===== config.mk =====
export PLATFORM = asap7
export DESIGN_NAME = imm_ext_pipe
export DESIGN_NICKNAME = d
export VERILOG_FILES = /design/src/rtl/imm_ext_pipe.sv
export SDC_FILE = /design/constraint.sdc
export NUM_CORES = 1
export LEC_CHECK = 0
export BUFFER_PORTS_ARGS = -buffer_cell BUFx4_ASAP7_75t_R
export CAP_MARGIN = 10
export CORE_UTILIZATION = 43
export CORNER = TC
export CTS_BUF_LIST = BUFx16f_ASAP7_75t_R
export DETAILED_ROUTE_END_ITERATION = 10
export GPL_ROUTABILITY_DRIVEN = 0
export MAX_ROUTING_LAYER = M5
export PLACE_DENSITY = 0.7
export RECOVER_POWER = 100
export SYNTH_ARGS = -nofsm -noshare
export SYNTH_HDL_FRONTEND = slang
export SYNTH_SLANG_ARGS = --single-unit

===== constraint.sdc =====
# times in ps, capacitances in fF
create_clock -name clk_i -period 340 [get_ports clk_i]
set_clock_uncertainty 5 [all_clocks]
set_input_delay 0 -clock clk_i [delete_from_list [all_inputs] [get_ports clk_i]]
set_output_delay 0 -clock clk_i [all_outputs]
set_load 2 [all_outputs]

===== src/rtl/imm_ext_pipe.sv =====
// rtl/imm_ext_pipe.sv - registered immediate extender with 2-entry skid buffer
module imm_ext_pipe #(
  parameter int XLEN    = 32,
  parameter int TAG_W   = 5,
  parameter int SHAMT_W = $clog2(XLEN)
) (
  input  logic             clk_i,
  input  logic             rst_ni,
  input  logic             valid_i,
  output logic             ready_o,
  input  logic [24:0]      instr_31_7_i,
  input  logic [2:0]       imm_src_i,
  input  logic [TAG_W-1:0] tag_i,
  output logic             valid_o,
  input  logic             ready_i,
  output logic [XLEN-1:0]  imm_ext_o,
  output logic [TAG_W-1:0] tag_o,
  output logic             illegal_o
);

  // Only RV32/RV64 datapaths exist; shift width follows XLEN.
  if (!(XLEN == 32 || XLEN == 64)) begin : g_bad_xlen
    $error("imm_ext_pipe: XLEN must be 32 or 64");
  end
  if (SHAMT_W != $clog2(XLEN)) begin : g_bad_shamt
    $error("imm_ext_pipe: SHAMT_W is derived from XLEN and must not be overridden");
  end

  typedef enum logic [1:0] {EMPTY, ONE, TWO} state_t;

  state_t            state, state_n;
  logic              in_xfer, out_xfer;
  logic              load_m_in, load_s, m_from_s;

  logic [24:0]       b;
  logic [XLEN-1:0]   dec_imm;
  logic              dec_ill;
  logic [63:0]       u_wide;

  logic [XLEN-1:0]   s_imm;
  logic [TAG_W-1:0]  s_tag;
  logic              s_ill;

  assign b = instr_31_7_i;
  // U-type is a 32-bit value; build it at 64 bits and keep the low XLEN.
  assign u_wide = {{32{b[24]}}, b[24:5], 12'b0};

  // Immediate format decode and extension to XLEN.
  always_comb begin
    dec_imm = '0;
    dec_ill = 1'b0;
    case (imm_src_i)
      3'b000: dec_imm = {{(XLEN-12){b[24]}}, b[24:13]};
      3'b001: dec_imm = {{(XLEN-12){b[24]}}, b[24:18], b[4:0]};
      3'b010: dec_imm = {{(XLEN-13){b[24]}}, b[24], b[0], b[23:18], b[4:1], 1'b0};
      3'b011: dec_imm = u_wide[XLEN-1:0];
      3'b100: dec_imm = {{(XLEN-21){b[24]}}, b[24], b[12:5], b[13], b[23:14], 1'b0};
      3'b101: begin
        dec_imm = {{(XLEN-SHAMT_W){1'b0}}, b[SHAMT_W+12:13]};
        // instr[25] set means shamt >= 32, which RV32 cannot encode.
        dec_ill = (XLEN == 32) && b[18];
      end
      3'b110: dec_imm = {{(XLEN-5){1'b0}}, b[12:8]};
      default: dec_imm = {{(XLEN-13){1'b0}}, b[24], b[0], b[23:18], b[4:1], 1'b0};
    endcase
  end

  assign in_xfer  = valid_i & ready_o;
  assign out_xfer = valid_o & ready_i;
  assign valid_o  = (state != EMPTY);

  // Occupancy state register.
  always_ff @(posedge clk_i or negedge rst_ni) begin
    if (!rst_ni) begin
      state   <= EMPTY;
      ready_o <= 1'b1;
    end else begin
      state   <= state_n;
      ready_o <= (state_n != TWO);
    end
  end

  // Next occupancy and which register loads from where.
  always_comb begin
    state_n   = state;
    load_m_in = 1'b0;
    load_s    = 1'b0;
    m_from_s  = 1'b0;
    case (state)
      EMPTY: begin
        if (in_xfer) begin
          load_m_in = 1'b1;
          state_n   = ONE;
        end
      end
      ONE: begin
        if (in_xfer && out_xfer) begin
          load_m_in = 1'b1;
        end else if (in_xfer) begin
          load_s  = 1'b1;
          state_n = TWO;
        end else if (out_xfer) begin
          state_n = EMPTY;
        end
      end
      TWO: begin
        if (out_xfer) begin
          m_from_s = 1'b1;
          state_n  = ONE;
        end
      end
      default: state_n = EMPTY;
    endcase
  end

  // Main (output) register: fresh item or promoted skid item.
  always_ff @(posedge clk_i or negedge rst_ni) begin
    if (!rst_ni) begin
      imm_ext_o <= '0;
      tag_o     <= '0;
      illegal_o <= 1'b0;
    end else if (load_m_in) begin
      imm_ext_o <= dec_imm;
      tag_o     <= tag_i;
      illegal_o <= dec_ill;
    end else if (m_from_s) begin
      imm_ext_o <= s_imm;
      tag_o     <= s_tag;
      illegal_o <= s_ill;
    end
  end

  // Skid register: catches the item accepted while main is stalled.
  always_ff @(posedge clk_i or negedge rst_ni) begin
    if (!rst_ni) begin
      s_imm <= '0;
      s_tag <= '0;
      s_ill <= 1'b0;
    end else if (load_s) begin
      s_imm <= dec_imm;
      s_tag <= tag_i;
      s_ill <= dec_ill;
    end
  end

endmodule

==> results of run 1 <==
## how the worst max path moves through the flow
| stage | slack [ps] | endpoint | depth (start not counted) | from |
|---|---|---|---|---|
| after floorplan | 63 | s_imm[0] | 7 | state[0] |
| after global placement | 42 | s_imm[3] | 6 | state[0] |
| after detailed placement | 35 | imm_ext_o[30] | 6 | state[0] |
| after CTS | 32 | imm_ext_o[31] | 6 | state[0] |
| after global routing | 10 | imm_ext_o[30] | 6 | state[0] |
| final | 19 | imm_ext_o[30] | 6 | state[0] |
## layout make-up
type / instances / area, sq um / area share
flip-flops and latches: 79 / 29.9 / 0.384
multi-input cells: 244 / 24.9 / 0.319
repair buffers: 122 / 11.3 / 0.145
tie cells: 79 / 3.46 / 0.0443
clock buffers: 9 / 2.89 / 0.0370
inverters: 58 / 2.55 / 0.0327
well taps: 86 / 2.51 / 0.0321
clock inverters: 7 / 0.481 / 0.00616
## cell usage in the layout, fill, tap and decap left out, types with 18 or more instances in the layout
master and n:
NAND2x1_ASAP7_75t_R 26, DFFASRHQNx1_ASAP7_75t_R 79, BUFx2_ASAP7_75t_R 40, OAI22x1_ASAP7_75t_R 25, TIEHIx1_ASAP7_75t_R 79, INVx1_ASAP7_75t_R 57, OA21x2_ASAP7_75t_R 24, AND2x2_ASAP7_75t_R 18
BUFx4_ASAP7_75t_R 75, AND3x1_ASAP7_75t_R 20, AO21x1_ASAP7_75t_R 75
## cell usage after synthesis
master	count
AOI21x1_ASAP7_75t_R	8
INVx2_ASAP7_75t_R	1
AO32x1_ASAP7_75t_R	5
AO21x1_ASAP7_75t_R	75
TIEHIx1_ASAP7_75t_R	1
NAND3x1_ASAP7_75t_R	1
BUFx2_ASAP7_75t_R	21
AND3x1_ASAP7_75t_R	20
BUFx12f_ASAP7_75t_R	1
AND2x2_ASAP7_75t_R	18
DFFASRHQNx1_ASAP7_75t_R	79
BUFx6f_ASAP7_75t_R	4
NAND2x1_ASAP7_75t_R	26
AO221x1_ASAP7_75t_R	11
OAI21x1_ASAP7_75t_R	5
OR2x2_ASAP7_75t_R	2
AND4x1_ASAP7_75t_R	2
AO22x1_ASAP7_75t_R	7
BUFx5_ASAP7_75t_R	2
OAI22x1_ASAP7_75t_R	25
NOR2x1_ASAP7_75t_R	10
OA21x2_ASAP7_75t_R	24
INVx1_ASAP7_75t_R	57
XNOR2x2_ASAP7_75t_R	2
OR3x1_ASAP7_75t_R	1
OA211x2_ASAP7_75t_R	2
## what timing repair did
item / in CTS / in global routing
hold buffers: 35 / 1
resized for setup: 0 / 0
hold endpoints to repair: 96 / 1
## routing by layer
layer,track usage,vias up
M7,-,-
M6,-,0
M2,0.209,2484
M4,0.0175,61
M3,0.171,324
M1,-,1687
M5,0.0331,0
## state kept, by name, indices dropped and copies added (netlist names)
signal,cells
tag_o,5
state,2
s_imm,32
imm_ext_o,32
ready_o,1
s_tag,5
illegal_o,1
s_ill,1
## through the flow
step / cell area [sq um] / util
6_report: 78.1 / 0.571
5_1_grt: 78.1 / 0.571
4_1_cts: 78.1 / 0.572
3_5_place_dp: 72.2 / 0.528
3_3_place_gp: 72.2 / 0.528
2_1_floorplan: 63.5 / -
## power groups by stage
stage	Combinational, mW	Sequential, mW	Clock, mW
global placement	0.573	0.562	0
finish	0.585	0.559	0.306
CTS	0.590	0.559	0.308
global route	0.615	0.568	0.317
floorplan	0.424	0.548	0
detailed placement	0.578	0.564	0
## worst max-delay path, delay by kind of cell, from the launching register on
family / cells / cell delay, ps
simple gates: 3 / 122
compound gates: 2 / 41
buf+inv: 1 / 48
flops: 1 / 78
## logic make-up after synthesis
group	count (synthesis)	share of synthesized area
DFF	79	0.498
buffers and inverters	86	0.0859
xor gates and xnor gates	2	0.00534
AOI/OAI and AO/OA	162	0.291
and+or+nand+nor	80	0.118
other	1	0.000728
==> parameters.txt, run 1 <==
Parameter                              Value

Worst setup path
  Maximum fanout encountered on the critical timing path    12
  Worst reg2reg path startpoint    state[0]
  Endpoint kind of the worst setup timing path    register
  Worst EP arrival    343 ps
  R2R Setup Slk    19 ps
  CP Data Required Time    361 ps
  Crit path launch type    register
  Most frequent cell on the critical path    OR2x2_ASAP7_75t_R
  Maximum cell stage delay along the critical path    78 ps
  Number of cells on the worst reg-to-reg path    6
  Cell type of the slowest stage on the worst timing path    DFFASRHQNx1_ASAP7_75t_R
  Critical-path cell list    OR2x2 > AND4x1 > OR2x2 > BUFx3 > OAI22x1 > AO21x1
  Path type of the worst setup path    reg2reg
  Capturing point of the worst reg2reg path    imm_ext_o[30]

Final layout
  Fraction of final layout cells sized beyond drive strength 1    0.313
  Area growth from synthesis to final layout    29.9%
  Net count, final    630
  Number of diodes added for antenna fixing    0
  # fillers    707
  Final non-filler cell total    684

Clocking
  Worst skew pair latency    49 ps
  TritonCTS clock tree    done
  Maximum buffer depth of the clock tree    2
  Number of H-tree branching levels    3
  Root Driver    BUFx16f_ASAP7_75t_R
  CTS buffer count    9
  Post-CTS setup repair buffer count    0
  CTS clock-pin slew for the worst setup and hold paths    11 ps
  # clock sinks    79

Drt
  Avg WL per Cell    1.95 um
  Total M4 wirelength after detailed routing    112 um
  Initial drt markers    129
  Via total after detailed routing    4556
  Final routed DRC violation total    0
  Via count normalized by instance count    6.66
  Detailed-routing iteration count for the pre-antenna-repair pass    4
  M3 wire length    659 um
  Top routing layer used    M5
  Post-detailed-routing wire length    1340 um
  Post-detailed-route count of antenna-violating nets    0
  Wire length on M2    507 um

Global route
  Overall track demand over capacity in global routing    0.114
  Number of global-route vias before repair    4386
  Maximum number of pins on one net before global-route repair    42
  Wire length of the first global-routing pass    2180 um
  Total overflow reported by the global router    0

Yosys
  Synth area leader    DFFASRHQNx1_ASAP7_75t_R
  Share of the yosys chip area belonging to registers    0.498
  Top cells by area, synth    DFFASRHQNx1_ASAP7_75t_R (50%), AO21x1_ASAP7_75t_R (11%), OAI22x1_ASAP7_75t_R (6.1%)
  Post-Syn Instances    410
  Synth warnings    1
  Count of different cell masters after synthesis    26
  Flip-flop and latch count after synthesis    79
  Average cell area after synthesis    0.147 sq um
  Share of Yosys cell area claimed by the top area cell type    0.498
  Total standard cell area after synthesis    60.1 sq um

Min path
  Terminating pin of the worst hold path    s_imm[1]
  Number of cells on the worst hold path    4
  Start point of the worst min-delay path    instr_31_7_i[1]
  Hold WC Path Type    in2reg

Power and ir drop
  Overall power after layout    1.45 mW
  Max IR drop VDD    0.00535 V
  Net switching share of the total power    0.336
  Power per Cell Area    18600 nW/um^2
  Clk network pwr share    0.211
  Psw    487 uW
  Sequential fraction of design power    0.386
  Static power due to leakage    54.7 nW
  Combinational group share of total power    0.404
  Internal power summed over all cells    963 uW

Floorplan
  Core outline area    137 sq um
  Starting utilization of the core area    0.440
  Number of core rows    43
  Floorplan die area    191 sq um
  DIE HEIGHT    13.8 um
  Number of ports placed on the die boundary    77
  Die Wd    13.8 um

Timing
  Smallest hold slack    1.52 ps
  Setup-violating endpoint count in the final report    0
  Worst-Margin Slew    179 ps
  Final worst setup slack    18.7 ps
  Min Tclk post-route    321 ps
  Final hold vios    0
  Total Neg Setup Slack    0 ps
  Headroom to the max-slew limit    0.441
  Unrepaired setup endpoints after global routing    false
  Share of the clock period used by the worst path after layout    0.945
  FMAX    3110 MHz
  Number of max-slew violations in the final report    0

Job
  Number of max-cap violations    0

Placement
  Buffers added on ports    76
  Post-DP HPWL    923 um
  Inst Count DP    632
  DP Worst Slack    34.5 ps

Run status
  Outcome    completed
No activity file was read; power rests on OpenSTA's default activity.
==> run 2: changes to the inputs <==
--- a/config.mk
+++ b/config.mk
@@ -13,7 +13,7 @@
 export DETAILED_ROUTE_END_ITERATION = 10
 export GPL_ROUTABILITY_DRIVEN = 0
 export MAX_ROUTING_LAYER = M5
-export PLACE_DENSITY = 0.7
+export PLACE_DENSITY = 0.65
 export RECOVER_POWER = 100
 export SYNTH_ARGS = -nofsm -noshare
 export SYNTH_HDL_FRONTEND = slang
==> constraint.sdc (replaced) <==
# times in ps, capacitances in fF
create_clock -name clk_i -period 390 [get_ports clk_i]
set_clock_uncertainty 5 [all_clocks]
set_input_delay 0 -clock clk_i [delete_from_list [all_inputs] [get_ports clk_i]]
set_output_delay 0 -clock clk_i [all_outputs]
set_load 2 [all_outputs]
==> run 2 against run 1 <==
Effect of this change:
- the run now ends with max-slew violations unresolved
- non-clock buffer count down 3
- fmax down 6.1%
- global-route usage down 0.14 points
- sequential share of layout area up 0.16 points
- critical path depth unchanged
- worst setup slack better by 29 ps
- sequential power down 13%
- power down 13%
- final cell count down 0.58%
- largest cell class unchanged
- highest routed layer unchanged
==> parameters.txt, run 2 (synthesized netlist as in run 1, its figures left out) <==
Parameter                              Value

Run status
  Outcome    finished with violations (was completed)
  Failing checks    max-slew violations

Final layout
  Core Util, Final    0.569 (was 0.571)
  Number of diodes added for antenna fixing    0 (unchanged)
  Fraction of final layout cells sized beyond drive strength 1    0.303 (was 0.313)
  Final non-filler cell total    680 (was 684)
  Most frequent cells in the layout    DFFASRHQNx1_ASAP7_75t_R (79), TIEHIx1_ASAP7_75t_R (79), AO21x1_ASAP7_75t_R (75), BUFx4_ASAP7_75t_R (75), INVx1_ASAP7_75t_R (60) (was DFFASRHQNx1_ASAP7_75t_R (79), TIEHIx1_ASAP7_75t_R (79), AO21x1_ASAP7_75t_R (75), BUFx4_ASAP7_75t_R (75), INVx1_ASAP7_75t_R (57))
  Cell area after layout    77.7 sq um (was 78.1 sq um)
  Largest registers in the final layout    imm_ext_o: 32 flops, s_imm: 32 flops (unchanged)
  Area growth from synthesis to final layout    29.4% (was 29.9%)
  Net count, final    627 (was 630)

Placement
  Post-DP HPWL    892 um (was 923 um)
  Inst Count DP    628 (was 632)
  Standard cell area after detailed placement    71.9 sq um (was 72.2 sq um)
  Buffers added on ports    76 (unchanged)

Clocking
  TritonCTS clock tree    done (unchanged)
  Worst skew pair latency    48 ps (was 49 ps)
  # clock sinks    79 (unchanged)
  Root Driver    BUFx16f_ASAP7_75t_R (unchanged)
  Maximum buffer depth of the clock tree    2 (unchanged)
  Number of H-tree branching levels    3 (unchanged)
  CTS resizes    0 (unchanged)
  CTS buffer count    9 (unchanged)
  CTS clock-pin slew for the worst setup and hold paths    11 ps (about the same)

Worst setup path
  Path type of the worst setup path    reg2reg (unchanged)
  Worst EP arrival    364 ps (was 343 ps)
  Cell type of the slowest stage on the worst timing path    DFFASRHQNx1_ASAP7_75t_R (unchanged)
  Crit-path leading delay family    simple AND/OR/NAND/NOR gates (unchanged)
  Most frequent cell on the critical path    NAND2x1_ASAP7_75t_R (was OR2x2_ASAP7_75t_R)
  Capturing point of the worst reg2reg path    s_imm[21] (was imm_ext_o[30])
  Crit path buf inv count    2 (was 1)
  R2R Setup Slk    48 ps (was 19 ps)
  Number of cells on the worst reg-to-reg path    6 (unchanged)
  Worst reg2reg path startpoint    state[0] (unchanged)
  Endpoint kind of the worst setup timing path    register (unchanged)
  Maximum fanout encountered on the critical timing path    52 (was 12)
  Crit path launch type    register (unchanged)
  Critical-path cell list    OR2x2 > INVx1 > NAND2x1 > BUFx10 > NAND2x1 > OA21x2 (was OR2x2 > AND4x1 > OR2x2 > BUFx3 > OAI22x1 > AO21x1)
  CP Data Required Time    412 ps (was 361 ps)
  Maximum cell stage delay along the critical path    77 ps (was 78 ps)

Power and ir drop
  Static power due to leakage    54.2 nW (was 54.7 nW)
  Power per Cell Area    16100 nW/um^2 (was 18600 nW/um^2)
  Max IR drop VDD    0.00509 V (was 0.00535 V)

Timing
  Total Neg Setup Slack    0 ps (unchanged)
  Final hold vios    0 (unchanged)
  Setup-violating endpoint count in the final report    0 (unchanged)
  Worst-Margin Slew    366 ps (was 179 ps)
  FMAX    2920 MHz (was 3110 MHz)
  Min Tclk post-route    342 ps (was 321 ps)
  Share of the clock period used by the worst path after layout    0.877 (was 0.945)
  Unrepaired setup endpoints after global routing    false (unchanged)
  Headroom to the max-slew limit    -0.142 (was 0.441)
  Number of max-slew violations in the final report    80 (was 0)

Floorplan
  Core outline area    137 sq um (unchanged)
  Die Wd    13.8 um (unchanged)
  Starting utilization of the core area    0.440 (unchanged)
  Number of ports placed on the die boundary    77 (unchanged)
  Floorplan die area    191 sq um (unchanged)
  DIE HEIGHT    13.8 um (unchanged)
  Number of core rows    43 (unchanged)

Global route
  Number of global-route vias before repair    4206 (was 4386)
  Overall track demand over capacity in global routing    0.113 (was 0.114)
  Total overflow reported by the global router    0 (unchanged)
  Wire length of the first global-routing pass    2130 um (was 2180 um)
  Maximum number of pins on one net before global-route repair    80 (was 42)

Drt
  Via total after detailed routing    4507 (was 4556)
  Avg WL per Cell    1.95 um (about the same)
  Initial drt markers    96 (was 129)
  Post-detailed-routing wire length    1330 um (was 1340 um)
  Post-detailed-route count of antenna-violating nets    0 (unchanged)
  Detailed-routing iteration count for the pre-antenna-repair pass    4 (unchanged)
  Via count normalized by instance count    6.63 (was 6.66)
  Final routed DRC violation total    0 (unchanged)

Min path
  Terminating pin of the worst hold path    state[1] (was s_imm[1])
  Hold WC Path Type    in2reg (unchanged)
  Number of cells on the worst hold path    4 (unchanged)
  Start point of the worst min-delay path    ready_i (was instr_31_7_i[1])

Job
  Number of max-cap violations    0 (unchanged)
==> run 2: cell count changes in the layout (fill, tap and decap cells not counted) <==
cell                change
BUFx3_ASAP7_75t_R       -3
INVx1_ASAP7_75t_R       +3
INVx2_ASAP7_75t_R       -3
INVx3_ASAP7_75t_R       -2
INVx4_ASAP7_75t_R       +2
BUFx10_ASAP7_75t_R      +1
BUFx6f_ASAP7_75t_R      -1
INVx5_ASAP7_75t_R       -1
==> run 2: metrics by stage <==
step | total power [mW] | setup WS (ps) | hold WS (ps)
after global routing | 1.30 | 47.8 | 1.17
after CTS | 1.26 | 79.4 | 0.403
after global placement | 0.986 | 84.7 | 20.3
after detailed placement | 0.991 | 81.9 | 20.7
after floorplan | 0.848 | 113 | -31.7
final | 1.25 | 47.9 | 2.06
==> run 2: report_power, final <==
group | leakage [nW] | switching [mW] | internal (mW)
Clock | 4.96 | 0.101 | 0.162
Sequential | 13.5 | 0.0873 | 0.399
Combinational | 35.7 | 0.230 | 0.275
==> run 2: how the worst max path moves through the flow <==
stage	from	to	slack, ps	cells past startpoint
after global placement	state[0]	tag_o[2]	85	6
after global routing	state[0]	s_imm[21]	48	6
after CTS	state[0]	tag_o[0]	79	6
after floorplan	state[0]	s_imm[0]	113	7
final	state[0]	s_imm[21]	48	6
after detailed placement	state[0]	tag_o[1]	82	6
==> run 2: final cells by class <==
class                      instances  area (sq um)
multi-input combinational        244          24.9
clock buffer                       9          2.89
tap                               86          2.51
tie                               79          3.46
clock inverter                     6         0.379
sequential                        79          29.9
fill                             776          58.9
timing repair buffer             119          11.1
inverter                          58          2.54
==> run 2: timing repair <==
| action | CTS | global route |
|---|---|---|
| hold endpoints to repair | 115 | 2 |
| endpoints found under the setup margin | 0 | 0 |
| hold buffers | 36 | 1 |
| setup buffers | 0 | 0 |
==> run 2: routing by layer <==
layer	global-route usage	vias up	routed length, um
M7	-	-	0
M5	0.0333	0	58
M1	-	1680	-
M2	0.199	2517	496
M3	0.173	246	669
M6	-	0	0
M4	0.0179	64	100
==> run 2: worst reg2reg max path, delay by kind of cell (launching register included) <==
kind | cells | stage delay (ps)
AOI/OAI and AO/OA | 1 | 25
buffers and inverters | 2 | 82
DFF | 1 | 77
and+or+nand+nor | 3 | 133
==> run 3: changes to the inputs <==
--- a/config.mk
+++ b/config.mk
@@ -9,7 +9,7 @@
 export CAP_MARGIN = 10
 export CORE_UTILIZATION = 43
 export CORNER = TC
-export CTS_BUF_LIST = BUFx16f_ASAP7_75t_R
+export CTS_BUF_LIST = BUFx4_ASAP7_75t_R
 export DETAILED_ROUTE_END_ITERATION = 10
 export GPL_ROUTABILITY_DRIVEN = 0
 export MAX_ROUTING_LAYER = M5
==> run 3 against run 2 <==
Effect of this change:
- the run still ends with max-slew violations unresolved
- non-clock buffer count grew 49
- power is 7.6% lower
- flip-flop and latch count stayed put
- clock-buffer cell count grew 2
- sequential share of layout area down 0.85 points
- die area is the same
- via count is 5.0% higher
- worst hold slack better by 2.3 ps
- final cell count grew 7.2%
- utilization up 1.3 points
- largest cell class unchanged
- register-to-register slack got worse by 5 ps
- critical endpoint is now imm_ext_o[10]
- critical path type unchanged
- largest power group unchanged
==> parameters.txt, run 3 (synthesized netlist as in run 1, its figures left out) <==
Parameter                              Value

Power and ir drop
  Clk network pwr share    0.118 (was 0.210)
  Overall power after layout    1.16 mW (was 1.25 mW)
  Power per Cell Area    14600 nW/um^2 (was 16100 nW/um^2)
  Max IR drop VDD    0.00434 V (was 0.00509 V)
  Internal power summed over all cells    749 uW (was 836 uW)
  Net switching share of the total power    0.354 (was 0.333)
  Static power due to leakage    54.5 nW (was 54.2 nW)
  Psw    410 uW (was 418 uW)
  Combinational group share of total power    0.464 (was 0.402)
  Sequential fraction of design power    0.418 (was 0.388)

Worst setup path
  Crit path launch type    register (unchanged)
  CP Data Required Time    445 ps (was 412 ps)
  Worst EP arrival    402 ps (was 364 ps)
  R2R Setup Slk    43 ps (was 48 ps)
  Capturing point of the worst reg2reg path    imm_ext_o[10] (was s_imm[21])
  Number of cells on the worst reg-to-reg path    6 (unchanged)
  Endpoint kind of the worst setup timing path    register (unchanged)
  Worst reg2reg path startpoint    state[1] (was state[0])
  Maximum fanout encountered on the critical timing path    20 (was 52)
  Path type of the worst setup path    reg2reg (unchanged)

Timing
  FMAX    2880 MHz (was 2920 MHz)
  Setup-violating endpoint count in the final report    0 (unchanged)
  Final hold vios    0 (unchanged)
  Headroom to the max-slew limit    -0.175 (was -0.142)
  Share of the clock period used by the worst path after layout    0.890 (was 0.877)
  Unrepaired setup endpoints after global routing    false (unchanged)
  Number of max-slew violations in the final report    79 (was 80)
  Smallest hold slack    4.33 ps (was 2.06 ps)
  Worst-Margin Slew    376 ps (was 366 ps)
  Total Neg Setup Slack    0 ps (unchanged)
  Min Tclk post-route    347 ps (was 342 ps)

Final layout
  Largest registers in the final layout    imm_ext_o: 32 flops, s_imm: 32 flops (unchanged)
  Most frequent cells in the layout    BUFx2_ASAP7_75t_R (88), BUFx4_ASAP7_75t_R (87), DFFASRHQNx1_ASAP7_75t_R (79), TIEHIx1_ASAP7_75t_R (79), AO21x1_ASAP7_75t_R (75) (was DFFASRHQNx1_ASAP7_75t_R (79), TIEHIx1_ASAP7_75t_R (79), AO21x1_ASAP7_75t_R (75), BUFx4_ASAP7_75t_R (75), INVx1_ASAP7_75t_R (60))
  Fraction of final layout cells sized beyond drive strength 1    0.359 (was 0.303)
  # fillers    781 (was 776)
  Number of diodes added for antenna fixing    0 (unchanged)
  Most frequent standard cell in the layout excluding fill and tap cells    BUFx2_ASAP7_75t_R
  Core Util, Final    0.582 (was 0.569)
  Area growth from synthesis to final layout    32.3% (was 29.4%)
  Net count, final    676 (was 627)

Clocking
  Maximum buffer depth of the clock tree    2 (unchanged)
  CTS buffer count    9 (unchanged)
  TritonCTS clock tree    done (unchanged)
  Worst skew pair latency    64 ps (was 48 ps)
  Number of H-tree branching levels    3 (unchanged)
  CTS clock-pin slew for the worst setup and hold paths    26 ps (was 11 ps)
  Root Driver    BUFx4_ASAP7_75t_R (was BUFx16f_ASAP7_75t_R)
  # clock sinks    79 (unchanged)

Drt
  Via total after detailed routing    4734 (was 4507)
  Post-detailed-routing wire length    1390 um (was 1330 um)
  Post-detailed-route count of antenna-violating nets    0 (unchanged)
  Via count normalized by instance count    6.49 (was 6.63)
  Initial drt markers    88 (was 96)
  Detailed-routing iteration count for the pre-antenna-repair pass    4 (unchanged)
  Final routed DRC violation total    0 (unchanged)
  Avg WL per Cell    1.90 um (was 1.95 um)

Min path
  Hold WC Path Type    in2reg (unchanged)
  Start point of the worst min-delay path    instr_31_7_i[19] (was ready_i)
  Terminating pin of the worst hold path    s_imm[6] (was state[1])
  Number of cells on the worst hold path    5 (was 4)

Placement
  Buffers added on ports    76 (unchanged)
  Post-DP HPWL    892 um (unchanged)

Floorplan
  Die Wd    13.8 um (unchanged)
  Number of ports placed on the die boundary    77 (unchanged)
  DIE HEIGHT    13.8 um (unchanged)
  Number of core rows    43 (unchanged)
  Starting utilization of the core area    0.440 (unchanged)
  Core outline area    137 sq um (unchanged)
  Floorplan die area    191 sq um (unchanged)

Run status
  Outcome    finished with violations (unchanged)
  Failing checks    max-slew violations (unchanged)

Job
  Number of max-cap violations    0 (unchanged)

Global route
  Maximum number of pins on one net before global-route repair    79 (was 80)
  Overall track demand over capacity in global routing    0.118 (was 0.113)
  Number of global-route vias before repair    4454 (was 4206)
  Wire length of the first global-routing pass    2230 um (was 2130 um)
  Total overflow reported by the global router    0 (unchanged)
## run 3: cell count changes in the layout (fill, tap and decap cells not counted)
cell,delta
BUFx16f_ASAP7_75t_R,-9
BUFx2_ASAP7_75t_R,+48
BUFx4_ASAP7_75t_R,+12
INVx1_ASAP7_75t_R,-2
## run 3: routing by layer
metal / wire, um / up-vias / track usage / part of all wire
M1: - / 1778 / - / -
M2: 517 / 2637 / 0.206 / 0.37
M3: 707 / 258 / 0.182 / 0.51
M4: 102 / 61 / 0.0173 / 0.074
M5: 58 / 0 / 0.0368 / 0.042
M6: 0 / 0 / - / 0
M7: 0 / - / - / 0
## run 3: area by class of cell
| cell class | count | area, sq um | share of cell area |
|---|---|---|---|
| timing repair buffer | 168 | 14.7 | 0.185 |
| sequential | 79 | 29.9 | 0.377 |
| clock inverter | 4 | 0.292 | 0.00367 |
| tie | 79 | 3.46 | 0.0435 |
| tap | 86 | 2.51 | 0.0315 |
| multi-input combinational | 244 | 24.9 | 0.314 |
| inverter | 58 | 2.54 | 0.0319 |
| clock buffer | 11 | 1.12 | 0.0141 |
## run 3: worst max-delay path by stage
stage / cells past startpoint / to / startpoint / slack (ps)
final: 6 / imm_ext_o[10] / state[1] / 43
after global placement: 6 / tag_o[2] / state[0] / 85
after floorplan: 7 / s_imm[0] / state[0] / 113
after global routing: 6 / imm_ext_o[10] / state[1] / 34
after detailed placement: 6 / tag_o[1] / state[0] / 82
after CTS: 7 / tag_o[0] / state[0] / 61
## run 3: critical path, cell delays in order, from the launching register on
cell and delay, ps:
DFFASRHQNx1_ASAP7_75t_R 76, INVx1_ASAP7_75t_R 28, NAND3x1_ASAP7_75t_R 62, BUFx2_ASAP7_75t_R 92
OAI22x1_ASAP7_75t_R 27, AO21x1_ASAP7_75t_R 27, BUFx2_ASAP7_75t_R 19
## run 3: power by group through the flow
stage               Clock (mW)  Combinational (mW)  Sequential [mW]
global route             0.147               0.565            0.491
detailed placement           0               0.501            0.490
finish                   0.137               0.538            0.484
CTS                      0.140               0.541            0.483
floorplan                    0               0.370            0.478
global placement             0               0.497            0.490
## run 3: through the flow
step                      cell area (sq um)  setup WS (ps)  std cells
after global routing                   79.5           34.1        729
after floorplan                        63.5            113        488
final                                  79.5           43.1        729
after detailed placement               71.9           81.9        628
after CTS                              79.5           61.1        727
after global placement                 71.9           84.7        628
## run 3: what timing repair did
action / CTS / global route
endpoints found under the hold margin: 150 / 3
setup endpoints to repair: 0 / 0
setup buffers: 0 / 0
hold buffers: 84 / 2
